## config.mk

```make
export PLATFORM = asap7
export DESIGN_NAME = sseg_scan_controller
export DESIGN_NICKNAME = d
export VERILOG_FILES = /design/src/rtl/sseg_scan_controller.sv
export SDC_FILE = /design/constraint.sdc
export NUM_CORES = 1
export LEC_CHECK = 0
export BUFFER_PORTS_ARGS = -buffer_cell BUFx2_ASAP7_75t_R
export CAP_MARGIN = 15
export CORE_MARGIN = 0.5
export CORE_UTILIZATION = 35
export CORNER = WC
export CTS_CLUSTER_DIAMETER = 20
export DETAILED_ROUTE_END_ITERATION = 16
export MAX_ROUTING_LAYER = M5
export SETUP_SLACK_MARGIN = 40.0
export SLEW_MARGIN = 30
export SYNTH_ARGS = -nofsm -noshare
export SYNTH_HDL_FRONTEND = slang
export SYNTH_SLANG_ARGS = --single-unit
```

## constraint.sdc

```tcl
# times in ps, capacitances in fF
create_clock -name clk_i -period 1630 [get_ports clk_i]
set_input_delay 81.5 -clock clk_i [delete_from_list [all_inputs] [get_ports clk_i]]
set_output_delay 81.5 -clock clk_i [all_outputs]
set_load 5 [all_outputs]
```

## src/rtl/sseg_scan_controller.sv

```systemverilog
// sseg_scan_controller: time-multiplexed 7-segment scan driver with frame-synchronous
// shadow loading, per-digit enable/decimal point/blink and PWM brightness.
module sseg_scan_controller #(
    parameter int NUM_DIGITS   = 4,
    parameter int PRESCALE     = 65536,
    parameter int BRIGHT_W     = 4,
    parameter int BLINK_FRAMES = 64
) (
    input  logic                    clk_i,
    input  logic                    rst_ni,
    input  logic [7*NUM_DIGITS-1:0] seg_i,
    input  logic [NUM_DIGITS-1:0]   dp_i,
    input  logic [NUM_DIGITS-1:0]   en_i,
    input  logic [NUM_DIGITS-1:0]   blink_i,
    input  logic [BRIGHT_W-1:0]     bright_i,
    input  logic                    load_i,
    output logic                    pending_o,
    output logic                    frame_o,
    output logic [NUM_DIGITS-1:0]   an_o,
    output logic [6:0]              sseg_o,
    output logic                    dp_o
);
    localparam int PW  = (PRESCALE > 1) ? $clog2(PRESCALE) : 1;
    localparam int IW  = $clog2(NUM_DIGITS);
    localparam int FW  = (BLINK_FRAMES > 1) ? $clog2(BLINK_FRAMES) : 1;
    localparam int SUB = PRESCALE >> BRIGHT_W;

    logic [PW-1:0]                 r_pcnt;
    logic [IW-1:0]                 r_idx;
    logic [FW-1:0]                 r_fcnt;
    logic                          r_blink_ph;
    logic                          r_pending;
    logic [NUM_DIGITS-1:0][6:0]    r_pnd_seg;
    logic [NUM_DIGITS-1:0]         r_pnd_dp;
    logic [NUM_DIGITS-1:0]         r_pnd_en;
    logic [NUM_DIGITS-1:0]         r_pnd_blink;
    logic [BRIGHT_W-1:0]           r_pnd_bright;
    logic [NUM_DIGITS-1:0][6:0]    r_act_seg;
    logic [NUM_DIGITS-1:0]         r_act_dp;
    logic [NUM_DIGITS-1:0]         r_act_en;
    logic [NUM_DIGITS-1:0]         r_act_blink;
    logic [BRIGHT_W-1:0]           r_act_bright;
    logic                          r_frame;
    logic [NUM_DIGITS-1:0]         r_an;
    logic [6:0]                    r_sseg;
    logic                          r_dp;

    logic                          w_slot_wrap;
    logic                          w_frame_wrap;
    logic                          w_blink_wrap;
    logic [PW-1:0]                 w_phase;
    logic                          w_pwm_on;
    logic                          w_vis;

    assign w_slot_wrap  = r_pcnt == PW'(PRESCALE - 1);
    assign w_frame_wrap = w_slot_wrap && (r_idx == IW'(NUM_DIGITS - 1));
    assign w_blink_wrap = r_fcnt == FW'(BLINK_FRAMES - 1);
    assign w_phase      = r_pcnt / PW'(SUB);
    assign w_pwm_on     = (&r_act_bright) || (w_phase < PW'(r_act_bright));
    assign w_vis        = r_act_en[r_idx] && w_pwm_on && !(r_act_blink[r_idx] && r_blink_ph);

    always_ff @(posedge clk_i or negedge rst_ni) begin
        if (!rst_ni) begin
            r_pcnt <= '0;
            r_idx  <= '0;
        end else begin
            r_pcnt <= w_slot_wrap ? '0 : r_pcnt + 1'b1;
            if (w_slot_wrap)
                r_idx <= w_frame_wrap ? '0 : r_idx + 1'b1;
        end
    end

    always_ff @(posedge clk_i or negedge rst_ni) begin
        if (!rst_ni) begin
            r_fcnt     <= '0;
            r_blink_ph <= 1'b0;
        end else if (w_frame_wrap) begin
            r_fcnt <= w_blink_wrap ? '0 : r_fcnt + 1'b1;
            if (w_blink_wrap)
                r_blink_ph <= ~r_blink_ph;
        end
    end

    // A load coinciding with a boundary stays pending: the old set is promoted first.
    always_ff @(posedge clk_i or negedge rst_ni) begin
        if (!rst_ni) begin
            r_pending    <= 1'b0;
            r_pnd_seg    <= '0;
            r_pnd_dp     <= '0;
            r_pnd_en     <= '0;
            r_pnd_blink  <= '0;
            r_pnd_bright <= '0;
        end else begin
            r_pending <= load_i || (r_pending && !w_frame_wrap);
            if (load_i) begin
                r_pnd_seg    <= seg_i;
                r_pnd_dp     <= dp_i;
                r_pnd_en     <= en_i;
                r_pnd_blink  <= blink_i;
                r_pnd_bright <= bright_i;
            end
        end
    end

    always_ff @(posedge clk_i or negedge rst_ni) begin
        if (!rst_ni) begin
            r_act_seg    <= '0;
            r_act_dp     <= '0;
            r_act_en     <= '0;
            r_act_blink  <= '0;
            r_act_bright <= '0;
        end else if (w_frame_wrap && r_pending) begin
            r_act_seg    <= r_pnd_seg;
            r_act_dp     <= r_pnd_dp;
            r_act_en     <= r_pnd_en;
            r_act_blink  <= r_pnd_blink;
            r_act_bright <= r_pnd_bright;
        end
    end

    always_ff @(posedge clk_i or negedge rst_ni) begin
        if (!rst_ni) begin
            r_frame <= 1'b0;
            r_an    <= '1;
            r_sseg  <= 7'h7F;
            r_dp    <= 1'b1;
        end else begin
            r_frame <= w_frame_wrap;
            r_an    <= w_vis ? ~(NUM_DIGITS'(1) << r_idx) : '1;
            r_sseg  <= w_vis ? r_act_seg[r_idx] : 7'h7F;
            r_dp    <= w_vis ? ~r_act_dp[r_idx] : 1'b1;
        end
    end

    assign pending_o = r_pending;
    assign frame_o   = r_frame;
    assign an_o      = r_an;
    assign sseg_o    = r_sseg;
    assign dp_o      = r_dp;
endmodule
```

==> After elaboration in Yosys (flattened, before gate mapping) <==
Index checks and enable logic that the tools add are counted.
{ "word_totals": {"register_bits": 127, "out_inout_bits": 14} }
{ "classes": {"bitwise": 3, "reduce_logical": 12, "n_eq_ne": 3, "shifts": 1, "n_mux": 14, "order_cmp": 2, "addsub": 3} }
{ "op_table": {"columns": ["cell", "n"], "rows": [
  ["$add 16x1->16 const B", 1],
  ["$eq 16x16->1 const B", 1],
  ["$mux 16", 1],
  ["$bmux 7 s2", 1],
  ["$mux 7", 2],
  ["$add 6x1->6 const B", 1],
  ["$bmux 1 s2", 3],
  ["$eq 6x6->1 const B", 1],
  ["$logic_and 1x1->1", 6],
  ["$mux 6", 1],
  ["$lt 4x4->1", 1],
  ["$mux 1", 4],
  ["$mux 4", 1],
  ["$not 4->4", 1],
  ["$reduce_and 4->1", 1],
  ["$shl 1x2->4 const A", 1],
  ["$lt 2x3->1 const B", 1],
  ["$add 2x1->2 const B", 1],
  ["$eq 2x2->1 const B", 1],
  ["$logic_not 1->1", 2],
  ["$logic_or 1x1->1", 2],
  ["$mux 2", 1],
  ["$not 1->1", 2],
  ["$reduce_and 2->1", 1]
]} }

==> Depth between registers and ports, before layout <==
Gate-level depths: netlist of run 1.
{ "logic_depth": {"word_depth": 6, "depth_mapped": 8, "depth_no_buf": 5} }

==> Worst setup path after synthesis of run 1 <==
OpenSTA, ideal clock, no wires.
{ "synth_timing": {"path_kind": "reg2reg", "from": "register r_pcnt[0]", "to": "register r_fcnt[5]", "slack_ps": 1097.1, "path_stages_with_launch": 7, "arrival_time_ps": 498.6, "n_path_buf": 1, "synth_period_minus_slack_ps": 532.9, "path_cell_list": "DFFASRHQNx1 -> OR5x2 -> OR4x2 -> OR3x1 -> BUFx6f -> OR4x2 -> XOR2x2"} }
{ "synth_between": {"elab_chain_cells": 2} }
{ "synth_rtl": {"columns": ["element", "line_no", "source"], "rows": [
  ["start: declaration", "28", "logic [PW-1:0] r_pcnt;"],
  ["start signal: assignment", "67", "r_pcnt <= w_slot_wrap ? '0 : r_pcnt + 1'b1;"],
  ["$eq 16x16->1", "55", "assign w_slot_wrap = r_pcnt == PW'(PRESCALE - 1);"],
  ["$logic_and 1x1->1", "56", "assign w_frame_wrap = w_slot_wrap && (r_idx == IW'(NUM_DIGITS - 1));"],
  ["end signal: assignment", "78", "r_fcnt <= w_blink_wrap ? '0 : r_fcnt + 1'b1;"],
  ["end: declaration", "30", "logic [FW-1:0] r_fcnt;"]
]} }
No other way between the ends.
A chain may end at the register's enable or synchronous reset.

==> Worst setup path in the final report of run 1 <==
{ "layout_timing": {"from": "register r_pcnt[0]", "to": "register r_act_seg[16] in the netlist's numbering"} }
{ "layout_between": {"elab_chain_cells": 3} }
{ "layout_rtl": {"columns": ["element", "line_no", "source"], "rows": [
  ["$eq 16x16->1", "55", null],
  ["$logic_and 1x1->1", "56", null],
  ["$logic_and 1x1->1", "112", "end else if (w_frame_wrap && r_pending) begin"],
  ["end signal: assignment", "113", "r_act_seg <= r_pnd_seg;"],
  ["end: declaration", "38", "logic [NUM_DIGITS-1:0][6:0] r_act_seg;"]
]} }
No other way between the ends.

==> results of run 1 <==
-- cell type report --
type	count	area share (%)
Tap cell	112	3.154
Inverter	26	1.112
Multi-Input combinational cell	307	29.79
Clock buffer	21	3.984
Tie cell	127	5.364
Sequential cell	127	46.49
Timing Repair Buffer	118	9.179
Clock inverter	11	0.9292
-- worst min-delay path: cells and delay by family --
kind                   cells  cell delay, ps
AO/OA/AOI/OAI              1              28
buffers and inverters      2              48
-- timing repair --
action / CTS / global route
hold buffers: 44 / 2
endpoints found under the setup margin: 0 / 0
resized for setup: 0 / 0
endpoints found under the hold margin: 44 / 21
-- layer usage --
metal | up-vias | track usage (%) | share of wire, %
M7 | - | - | 0
M1 | 1936 | - | -
M6 | 0 | - | 0
M3 | 188 | 13.39 | 50
M4 | 42 | 1.700 | 5.6
M2 | 2828 | 16.16 | 42
M5 | 0 | 2.187 | 2.4
-- synthesized netlist by cell type (4+ instances only) --
library cell / n / area share (%)
AOI21x1: 43 / 6.1
XOR2x2: 16 / 3.1
NAND3x1: 4 / 0.78
BUFx3: 9 / 0.95
AO21x1: 59 / 6.3
OAI21x1: 8 / 1.1
OR3x1: 13 / 1.4
OA211x2: 4 / 0.57
OR2x2: 11 / 1.2
BUFx2: 20 / 1.8
AND2x2: 63 / 6.7
INVx1: 26 / 1.4
NAND2x1: 15 / 1.6
OA21x2: 12 / 1.5
DFFASRHQNx1: 127 / 58
NOR2x1: 43 / 4.6
-- layout by cell type (no fill, tap or decap), drive strengths merged --
| master | n |
|---|---|
| BUF | 139 |
| DFFASRHQN | 127 |
| TIEHI | 127 |
| AND2 | 63 |
| AO21 | 59 |
| NOR2 | 44 |
| AOI21 | 43 |
| INV | 37 |
| XOR2 | 16 |
| NAND2 | 15 |
| OR2 | 14 |
| OR3 | 13 |
| OA21 | 12 |
| OAI21 | 8 |
| OA211 | 4 |
| NAND3 | 4 |
| OR4 | 4 |
| AO221 | 2 |
| OR5 | 2 |
| XNOR2 | 2 |
| AOI22 | 1 |
| AOI221 | 1 |
-- cell families after synthesis --
logic type,synth area share (%)
buffers and inverters,4.273
other,0.05298
and+or+nand+nor,17.57
xor gates and xnor gates,3.514
AOI/OAI and AO/OA,16.28
DFF,58.31
-- flip-flops by register name, summed over array words and instances, names as in the netlist, 6 cells and up --
name / flops
r_act_seg: 28
r_fcnt: 6
r_pcnt: 16
r_pnd_seg: 28
sseg_o: 7
-- worst max path at each step --
stage,from,to,slack (ps)
floorplan,r_pcnt[0],r_fcnt[5],1097
global placement,r_pcnt[0],r_act_seg[25],939
detailed placement,r_pcnt[0],r_act_seg[16],932
CTS,r_pcnt[0],r_act_seg[16],925
global route,r_pcnt[0],r_act_seg[16],903
finish,r_pcnt[0],r_act_seg[16],927
-- where the power goes --
part	leakage, nW	switching (mW)	internal (mW)
sequential	275	0.00227	0.0508
clock	100	0.0303	0.0436
combinational	688	0.00587	0.00498
-- metrics by stage --
step / hold slack, ps / setup slack [ps] / total power [mW]
2_1_floorplan: 38.66 / 1097 / 0.06028
3_3_place_gp: 85.44 / 938.6 / 0.06386
3_5_place_dp: 85.73 / 931.9 / 0.06410
4_1_cts: 0.1361 / 925.2 / 0.1397
5_1_grt: 4.495 / 903.2 / 0.1436
6_report: 12.83 / 926.6 / 0.1389
==> flow_metrics.tcl, run 1 <==
set metrics [dict create \
    status "finished clean" \
    multi_input_area_sq_um 30.85 \
    synth_cells 491 \
    hold_viol 0 \
    h-tree-depth 4 \
    period_share_pct 43.15 \
    hold_start "blink_i[3]" \
    clock_latency_ps 123 \
    powerDensity_nw_per_um2 1341 \
    cp_num_cells 6 \
    drv_cap 0 \
    cts_sinks 127 \
    postCtsSetupBuffers 0 \
    cts_tree "done" \
    wl_m4_um 79 \
    clk_pin_slew_ps 24 \
    m3_wirelength_um 703 \
    fin_area_sq_um 103.6 \
    hold_end "r_pnd_blink[3]" \
    rsz0062_at_grt "no" \
    vias 4994 \
    worstHoldPathType "in2reg" \
    finClkSkew_ps 9.090 \
    tightest_slew_ps 205.1 \
    port_buffers 60 \
    rows 56 \
    gp_routability_congestion 0.5766 \
    track_usage_pct 8.831 \
    setup.worst_path.class "reg2reg" \
    placed_area_sq_um 94.54 \
    cp.arrival_ps 812 \
    numCtsBuffers 17 \
    critPathMaxStageDelay_ps 133 \
    timing.rr.end "r_act_seg[16]" \
    synthArstFlopShare_pct 100.0 \
    synthFlopType "DFFASRHQNx1" \
    seq_area_frac_synth_pct 58.31 \
    crit_path_end_kind "flip-flop" \
    fp.dieW_um 16.36 \
    synth-seq-cells 127 \
    initialDrtViolationCount 117 \
    cts_buffer_depth 2 \
    setup_tns_ps 0 \
    cp_cell_sequence "OR5x2, OR4x2, OR3x1, NOR2x2, BUFx2, AOI21x1" \
    synth_warnings 1 \
    r2r_slack_ps 927 \
    synth.avg_cell_area_sq_um 0.1682 \
    drt-pass1-iter-count 4 \
    syn_to_final_growth_pct 25.43 \
    cts_root_buf "BUFx4" \
    grt_pass1_wl_mm 2.313 \
    path_delay_family "simple AND/OR/NAND/NOR gates" \
    required_ps 1739 \
    wire_per_inst_um 1.657 \
    vias_per_cell 5.882 \
    fill_cells 1144 \
    synth_area_sq_um 82.57 \
    die_h_um 16.36 \
    layout-drive-gt1-share_pct 35.96 \
    antenna_left 0 \
    holdPathStages 3 \
    grt_pass1_vias 4891 \
    die_area_sq_um 267.6 \
    drc 0 \
    crit_buf_inv 1 \
    fmax_mhz 1422 \
    regArea_sq_um 48.14 \
    vdd_drop_max_mv 0.5533 \
    cpMaxStageDelayCell "BUFx2" \
    start_util_pct 35.73 \
    antenna_cells 0 \
    fin_cells 849 \
    slew_viol_final 0 \
    wl_mm 1.407 \
    nNetsFinal 771 \
    grt_overflow 0 \
    relSlewSlack_pct 35.90 \
    crit_path_start_kind "flip-flop" \
    yosysUniqueCellTypes 29 \
    wl_m2_um 590 \
    critPathMaxFanout 22 \
    setup_viol 0 \
    dp.final_hpwl_um 950.9 \
    power.leakage_nw 1063 \
    r2r-start "r_pcnt[0]" \
    r2r_cells 6 \
    dp.cells 769 \
    core_sq_um 231.1 \
    fin_crit_ps 703.4 \
    pin_count 61 \
    fin_util_pct 44.82 \
    grt_max_degree 77 \
]
(Power assumes the default switching activity.)
==> run 2, diff against run 1 <==
- ABC_AREA: not set -> 1
- clock period: 1630 -> 645 ps (I/O delays scaled with it)
==> flow_metrics.tcl, run 2 <==
set metrics [dict create \
    syn_to_final_growth_pct 24.70 \
    synth.avg_cell_area_sq_um 0.1603 \
    final_cell_mix "BUFx2, DFFASRHQNx1, TIEHIx1, INVx1, NOR2x1" \
    critPathMaxStageDelay_ps 139 \
    cpMaxStageDelayCell "DFFASRHQNx1" \
    pin_count 61 \
    antenna_left 0 \
    wire_per_inst_um 1.470 \
    yosysTopAreaCellShare_pct 47.68 \
    regArea_sq_um 48.14 \
    synth-seq-cells 127 \
    finClkSkew_ps 7.925 \
    synth_warnings 1 \
    power.switching_mw 0.1028 \
    core_sq_um 282.9 \
    status "finished clean" \
    die_h_um 17.99 \
    antenna_cells 0 \
    gp_routability_congestion 0.5728 \
    vias_per_cell 5.520 \
    synth.most_common_cell "DFFASRHQNx1" \
    mostFrequentLayoutCell "BUFx2" \
    tightest_slew_ps 212.8 \
    clk_pin_slew_ps 22 \
    worstHoldPathType "in2async" \
    setup_tns_ps 0 \
    drt-pass1-iter-count 3 \
    combPwrFrac_pct 11.9 \
    start_util_pct 35.69 \
    cts_sinks 127 \
    top_regs "r_act_seg x28, r_pnd_seg x28, r_pcnt x16" \
    nNetsFinal 995 \
    synthFlopType "DFFASRHQNx1" \
    hold_viol 0 \
    initialDrtViolationCount 111 \
    cts_root_buf "BUFx4" \
    fp.dieW_um 17.99 \
    fin_hold_ws_ps 5.606 \
    setup.worst_path.class "reg2reg" \
    power_frac_seq_pct 37.7 \
    track_usage_pct 8.498 \
    grt_pass1_vias 5874 \
    setup_viol 0 \
    path_delay_family "simple AND/OR/NAND/NOR gates" \
    grt_pass1_wl_mm 2.719 \
    h-tree-depth 4 \
    multi_input_area_sq_um 43.03 \
    crit_path_end_kind "flip-flop" \
    synth_top_cell_by_area "DFFASRHQNx1" \
    grt_overflow 0 \
    clock_latency_ps 124 \
    layout-drive-gt1-share_pct 33.82 \
    wl_mm 1.595 \
    powerDensity_nw_per_um2 2791 \
    r2r_slack_ps 113 \
    vdd_drop_max_mv 1.171 \
    p_int_mw 0.2474 \
    swShare_pct 29.26 \
    slew_viol_final 0 \
    power.leakage_nw 1198 \
    cp_cell_sequence "NOR2x2, NAND3x2, BUFx5, OAI21x1, NAND2x2" \
    rsz0062_at_grt "no" \
    fin_area_sq_um 125.9 \
    fin_util_pct 44.51 \
    fin_crit_ps 532.2 \
    cp.arrival_ps 622 \
    fill_cells 1436 \
    cts_tree "done" \
    seq_area_frac_synth_pct 47.68 \
    period_share_pct 82.52 \
    die_area_sq_um 323.5 \
    critPathMaxFanout 21 \
    relSlewSlack_pct 33.51 \
    grt_max_degree 54 \
    numCtsBuffers 17 \
    synthArstFlopShare_pct 100.0 \
    power_mw 0.3514 \
    drv_cap 0 \
    dp.final_hpwl_mm 1.069 \
    clkPwrFrac_pct 50.4 \
    required_ps 734 \
    port_buffers 60 \
    cts_buffer_depth 2 \
    timing.rr.end "r_act_seg[1]" \
    placed_area_sq_um 111.2 \
    yosysUniqueCellTypes 33 \
    r2r-start "r_idx[0]" \
    synth_cells 630 \
    synthTopCellsByCount "DFFASRHQNx1, INVx1, NOR2x1" \
    drc 0 \
    r2r_cells 5 \
    crit_path_start_kind "flip-flop" \
    vias 5989 \
    synth_area_sq_um 101.0 \
    rows 62 \
    synthTopCellsByArea "DFFASRHQNx1, NAND3x2, NOR2x1, OAI21x1, INVx1" \
    crit_buf_inv 1 \
    fmax_mhz 1879 \
]
## run 2: changes by cell type in the layout (fill, tap and decap cells not counted), moves of 11 or more
cell     delta
AND2x2     -52
AOI21x1    -39
BUFx2      +88
INVx1      +91
NAND2x1    +27
NAND2x2    +23
NAND3x1    +23
NAND3x2    +22
NOR2x1     +25
OAI21x1    +41
OR2x2      -11
OR3x1      -12
## run 2: how the worst max path moves through the flow
stage,from,to,slack (ps),depth (start not counted)
6_report,r_idx[0],r_act_seg[1],113,5
5_1_grt,r_idx[0],r_act_seg[1],96,5
4_1_cts,r_idx[0],r_act_seg[1],118,5
3_5_place_dp,r_idx[0],r_act_seg[0],121,5
3_3_place_gp,r_idx[0],r_act_seg[1],131,5
2_1_floorplan,r_idx[1],an_o[1],233,8
## run 2: cells by family (layout without fill, tap and decap cells)
logic type                 after synthesis  after routing  share of synthesized area [%]
buffers and inverters                  153            358                          9.674
xor gates and xnor gates                16             16                          2.556
adders and majority gates                2              2                         0.2599
DFF                                    127            127                          47.68
AOI/OAI and AO/OA                      125            125                          13.75
other                                    1            127                        0.04332
and+or+nand+nor                        206            206                          26.05
## run 2: repair_timing
item / CTS / global route
endpoints found under the hold margin: 90 / 0
hold buffers: 136 / 0
setup buffers: 0 / 0
endpoints found under the setup margin: 0 / 0
## run 2: layer usage
metal | wire [um] | GRT usage (%)
M4 | 87 | 1.481
M6 | 0 | -
M3 | 741 | 12.10
M2 | 716 | 16.41
M5 | 50 | 2.330
M7 | 0 | -
## run 2: cell type report
class / count / area share (%)
Multi-Input combinational cell: 349 / 34.17
Inverter: 120 / 4.272
Tie cell: 127 / 4.411
Timing Repair Buffer: 206 / 12.27
Clock buffer: 20 / 2.929
Sequential cell: 127 / 38.23
Clock inverter: 12 / 0.8452
Tap cell: 124 / 2.871
## run 2: worst register-to-register path, delay by kind of cell, from the launching register on
family	cells	stage delay [ps]
AO/OA/AOI/OAI	1	39
buffers and inverters	1	97
flip-flops	1	139
AND/OR/NAND/NOR	3	223
## run 2: power groups by stage
stage | logic, mW | registers [mW] | clock network [mW]
after detailed placement | 0.0283 | 0.135 | 0
after global placement | 0.0281 | 0.135 | 0
after floorplan | 0.0198 | 0.135 | 0
after global routing | 0.0444 | 0.133 | 0.187
final | 0.0417 | 0.133 | 0.177
after CTS | 0.0415 | 0.133 | 0.181
## run 2: metrics by stage
| step | setup WS, ps | instances |
|---|---|---|
| after floorplan | 233.5 | 756 |
| after global placement | 130.6 | 917 |
| after detailed placement | 120.7 | 917 |
| after CTS | 118.1 | 1085 |
| after global routing | 96.18 | 1085 |
| final | 112.8 | 1085 |
==> run 3, diff against run 2 <==
- ABC_AREA: 1 -> 0
- clock period: 645 -> 440 ps (I/O delays scaled with it)
==> flow_metrics.tcl, run 3 (synthesis results as in run 1) <==
set metrics [dict create \
    status "complete, but fails checks" \
    violations "negative setup slack" \
    antenna_cells 0 \
    cts_sinks 127 \
    nNetsFinal 898 \
    grt_overflow 0 \
    critPathMaxStageDelay_ps 93 \
    fin_cells 976 \
    clock_latency_ps 123 \
    clk_pin_slew_ps 23 \
    routed.top_layer "M5" \
    hold_viol 0 \
    setup.worst_path.class "reg2reg" \
    fin_crit_ps 500.5 \
    setup_viol 58 \
    die_h_um 16.36 \
    r2r_slack_ps -61 \
    drt-pass1-iter-count 2 \
    timing.rr.end "r_act_seg[20]" \
    critPathMaxFanout 29 \
    pin_count 61 \
    finClkSkew_ps 8.583 \
    fill_cells 1153 \
    wl_m4_um 82 \
    vdd_drop_max_mv 2.424 \
    rsz0062_at_grt "yes" \
    wl_mm 1.491 \
    layout-drive-gt1-share_pct 46.53 \
    cpMaxStageDelayCell "OR5x2" \
    dp.cells 794 \
    die_area_sq_um 267.6 \
    grt_pass1_wl_mm 2.558 \
    crit_path_start_kind "flip-flop" \
    power.leakage_nw 1361 \
    crit_buf_inv 1 \
    mostFrequentLayoutCell "BUFx2" \
    h-tree-depth 4 \
    antenna_left 0 \
    vias_per_cell 5.709 \
    slew_viol_final 0 \
    grt_pass1_vias 5706 \
    wire_per_inst_um 1.528 \
    port_buffers 60 \
    syn_to_final_growth_pct 41.37 \
    r2r_cells 6 \
    final.setup.worst_slack_ps -60.55 \
    relSlewSlack_pct 50.27 \
    powerDensity_nw_per_um2 4694 \
    cts_tree "done" \
    start_util_pct 35.73 \
    fin_hold_ws_ps 4.211 \
    cts_root_buf "BUFx4" \
    place_ws_ps -53.72 \
    fp.dieW_um 16.36 \
    final_cell_mix "BUFx2, DFFASRHQNx1, TIEHIx1, AO21x1" \
    crit_path_end_kind "flip-flop" \
    cp_cell_sequence "OR5x2, OR4x2, OR4x1, BUFx10, AND2x4, AOI21x1" \
    fin_area_sq_um 116.7 \
    vias 5572 \
    dp.final_hpwl_um 979.4 \
    drc 0 \
    m3_wirelength_um 781 \
    worstHoldPathType "in2async" \
    cts_buffer_depth 2 \
    r2r-start "r_pcnt[4]" \
    track_usage_pct 9.612 \
    drv_cap 0 \
    core_sq_um 231.1 \
    cp.arrival_ps 586 \
    initialDrtViolationCount 57 \
    multi_input_area_sq_um 33.90 \
    tightest_slew_ps 159.1 \
    wl_m2_um 587 \
    placed_area_sq_um 99.04 \
    rows 56 \
    setup_tns_ps -2772 \
    period_share_pct 113.8 \
    required_ps 526 \
    gp_routability_congestion 0.5827 \
    path_delay_family "simple AND/OR/NAND/NOR gates" \
    regArea_sq_um 48.14 \
    top_regs "r_act_seg x28, r_pnd_seg x28, r_pcnt x16" \
    fmax_mhz 1998 \
    numCtsBuffers 17 \
    grt_max_degree 64 \
]
[run 3: cell count changes in the layout (fill, tap and decap cells not counted), sizes merged, moves of 41 or more]
cell | before | now
NAND3 | 49 | 4
BUF | 226 | 272
NAND2 | 65 | 15
AND2 | 13 | 63
INV | 132 | 31
OAI21 | 49 | 8
[run 3: per-layer routing]
layer  track usage, %  vias to the layer above
M1                  -                     2190
M2              16.76                     3108
M3              15.38                      229
M4              1.685                       45
M5              2.371                        0
M6                  -                        0
M7                  -                        -
[run 3: worst reg2reg max path, delay by kind of cell, from the launching register on]
kind	cells	stage delay, ps
AND/OR/NAND/NOR	4	294
buffers and inverters	1	62
flip-flops	1	92
AO/OA/AOI/OAI	1	17
[run 3: worst max path at each step]
stage | slack (ps) | start | end | depth (start not counted)
final | -61 | r_pcnt[4] | r_act_seg[20] | 6
after global routing | -65 | r_pcnt[4] | r_act_seg[20] | 6
after CTS | -57 | r_pcnt[4] | r_act_seg[20] | 6
after detailed placement | -54 | r_pcnt[4] | r_act_seg[11] | 6
after global placement | -46 | r_pcnt[4] | r_act_seg[11] | 6
after floorplan | -88 | r_pcnt[1] | r_fcnt[5] | 6
[run 3: report_power, final]
group          internal [mW]  switching (mW)
clock network          0.192           0.105
registers              0.188         0.00838
logic                 0.0282          0.0249
[run 3: repair_timing]
item                                   in CTS  in global routing
pin swaps                                   3                  7
setup buffers                               6                  6
setup endpoints to repair                  72                 72
hold buffers                              137                  1
endpoints found under the hold margin      99                  1
[run 3: layout make-up]
cell class,count,share of cell area (%)
Clock buffer,27,4.409
Clock inverter,5,0.3497
Inverter,26,1.037
Multi-Input combinational cell,307,29.04
Sequential cell,127,41.24
Tap cell,112,2.798
Tie cell,127,4.759
Timing Repair Buffer,245,16.36
[run 3: metrics by stage]
stage / util (%) / power, mW
finish: 50.52 / 0.5479
global route: 50.52 / 0.5654
CTS: 49.94 / 0.5513
detailed placement: 42.86 / 0.2347
global placement: 42.86 / 0.2342
floorplan: - / 0.2211
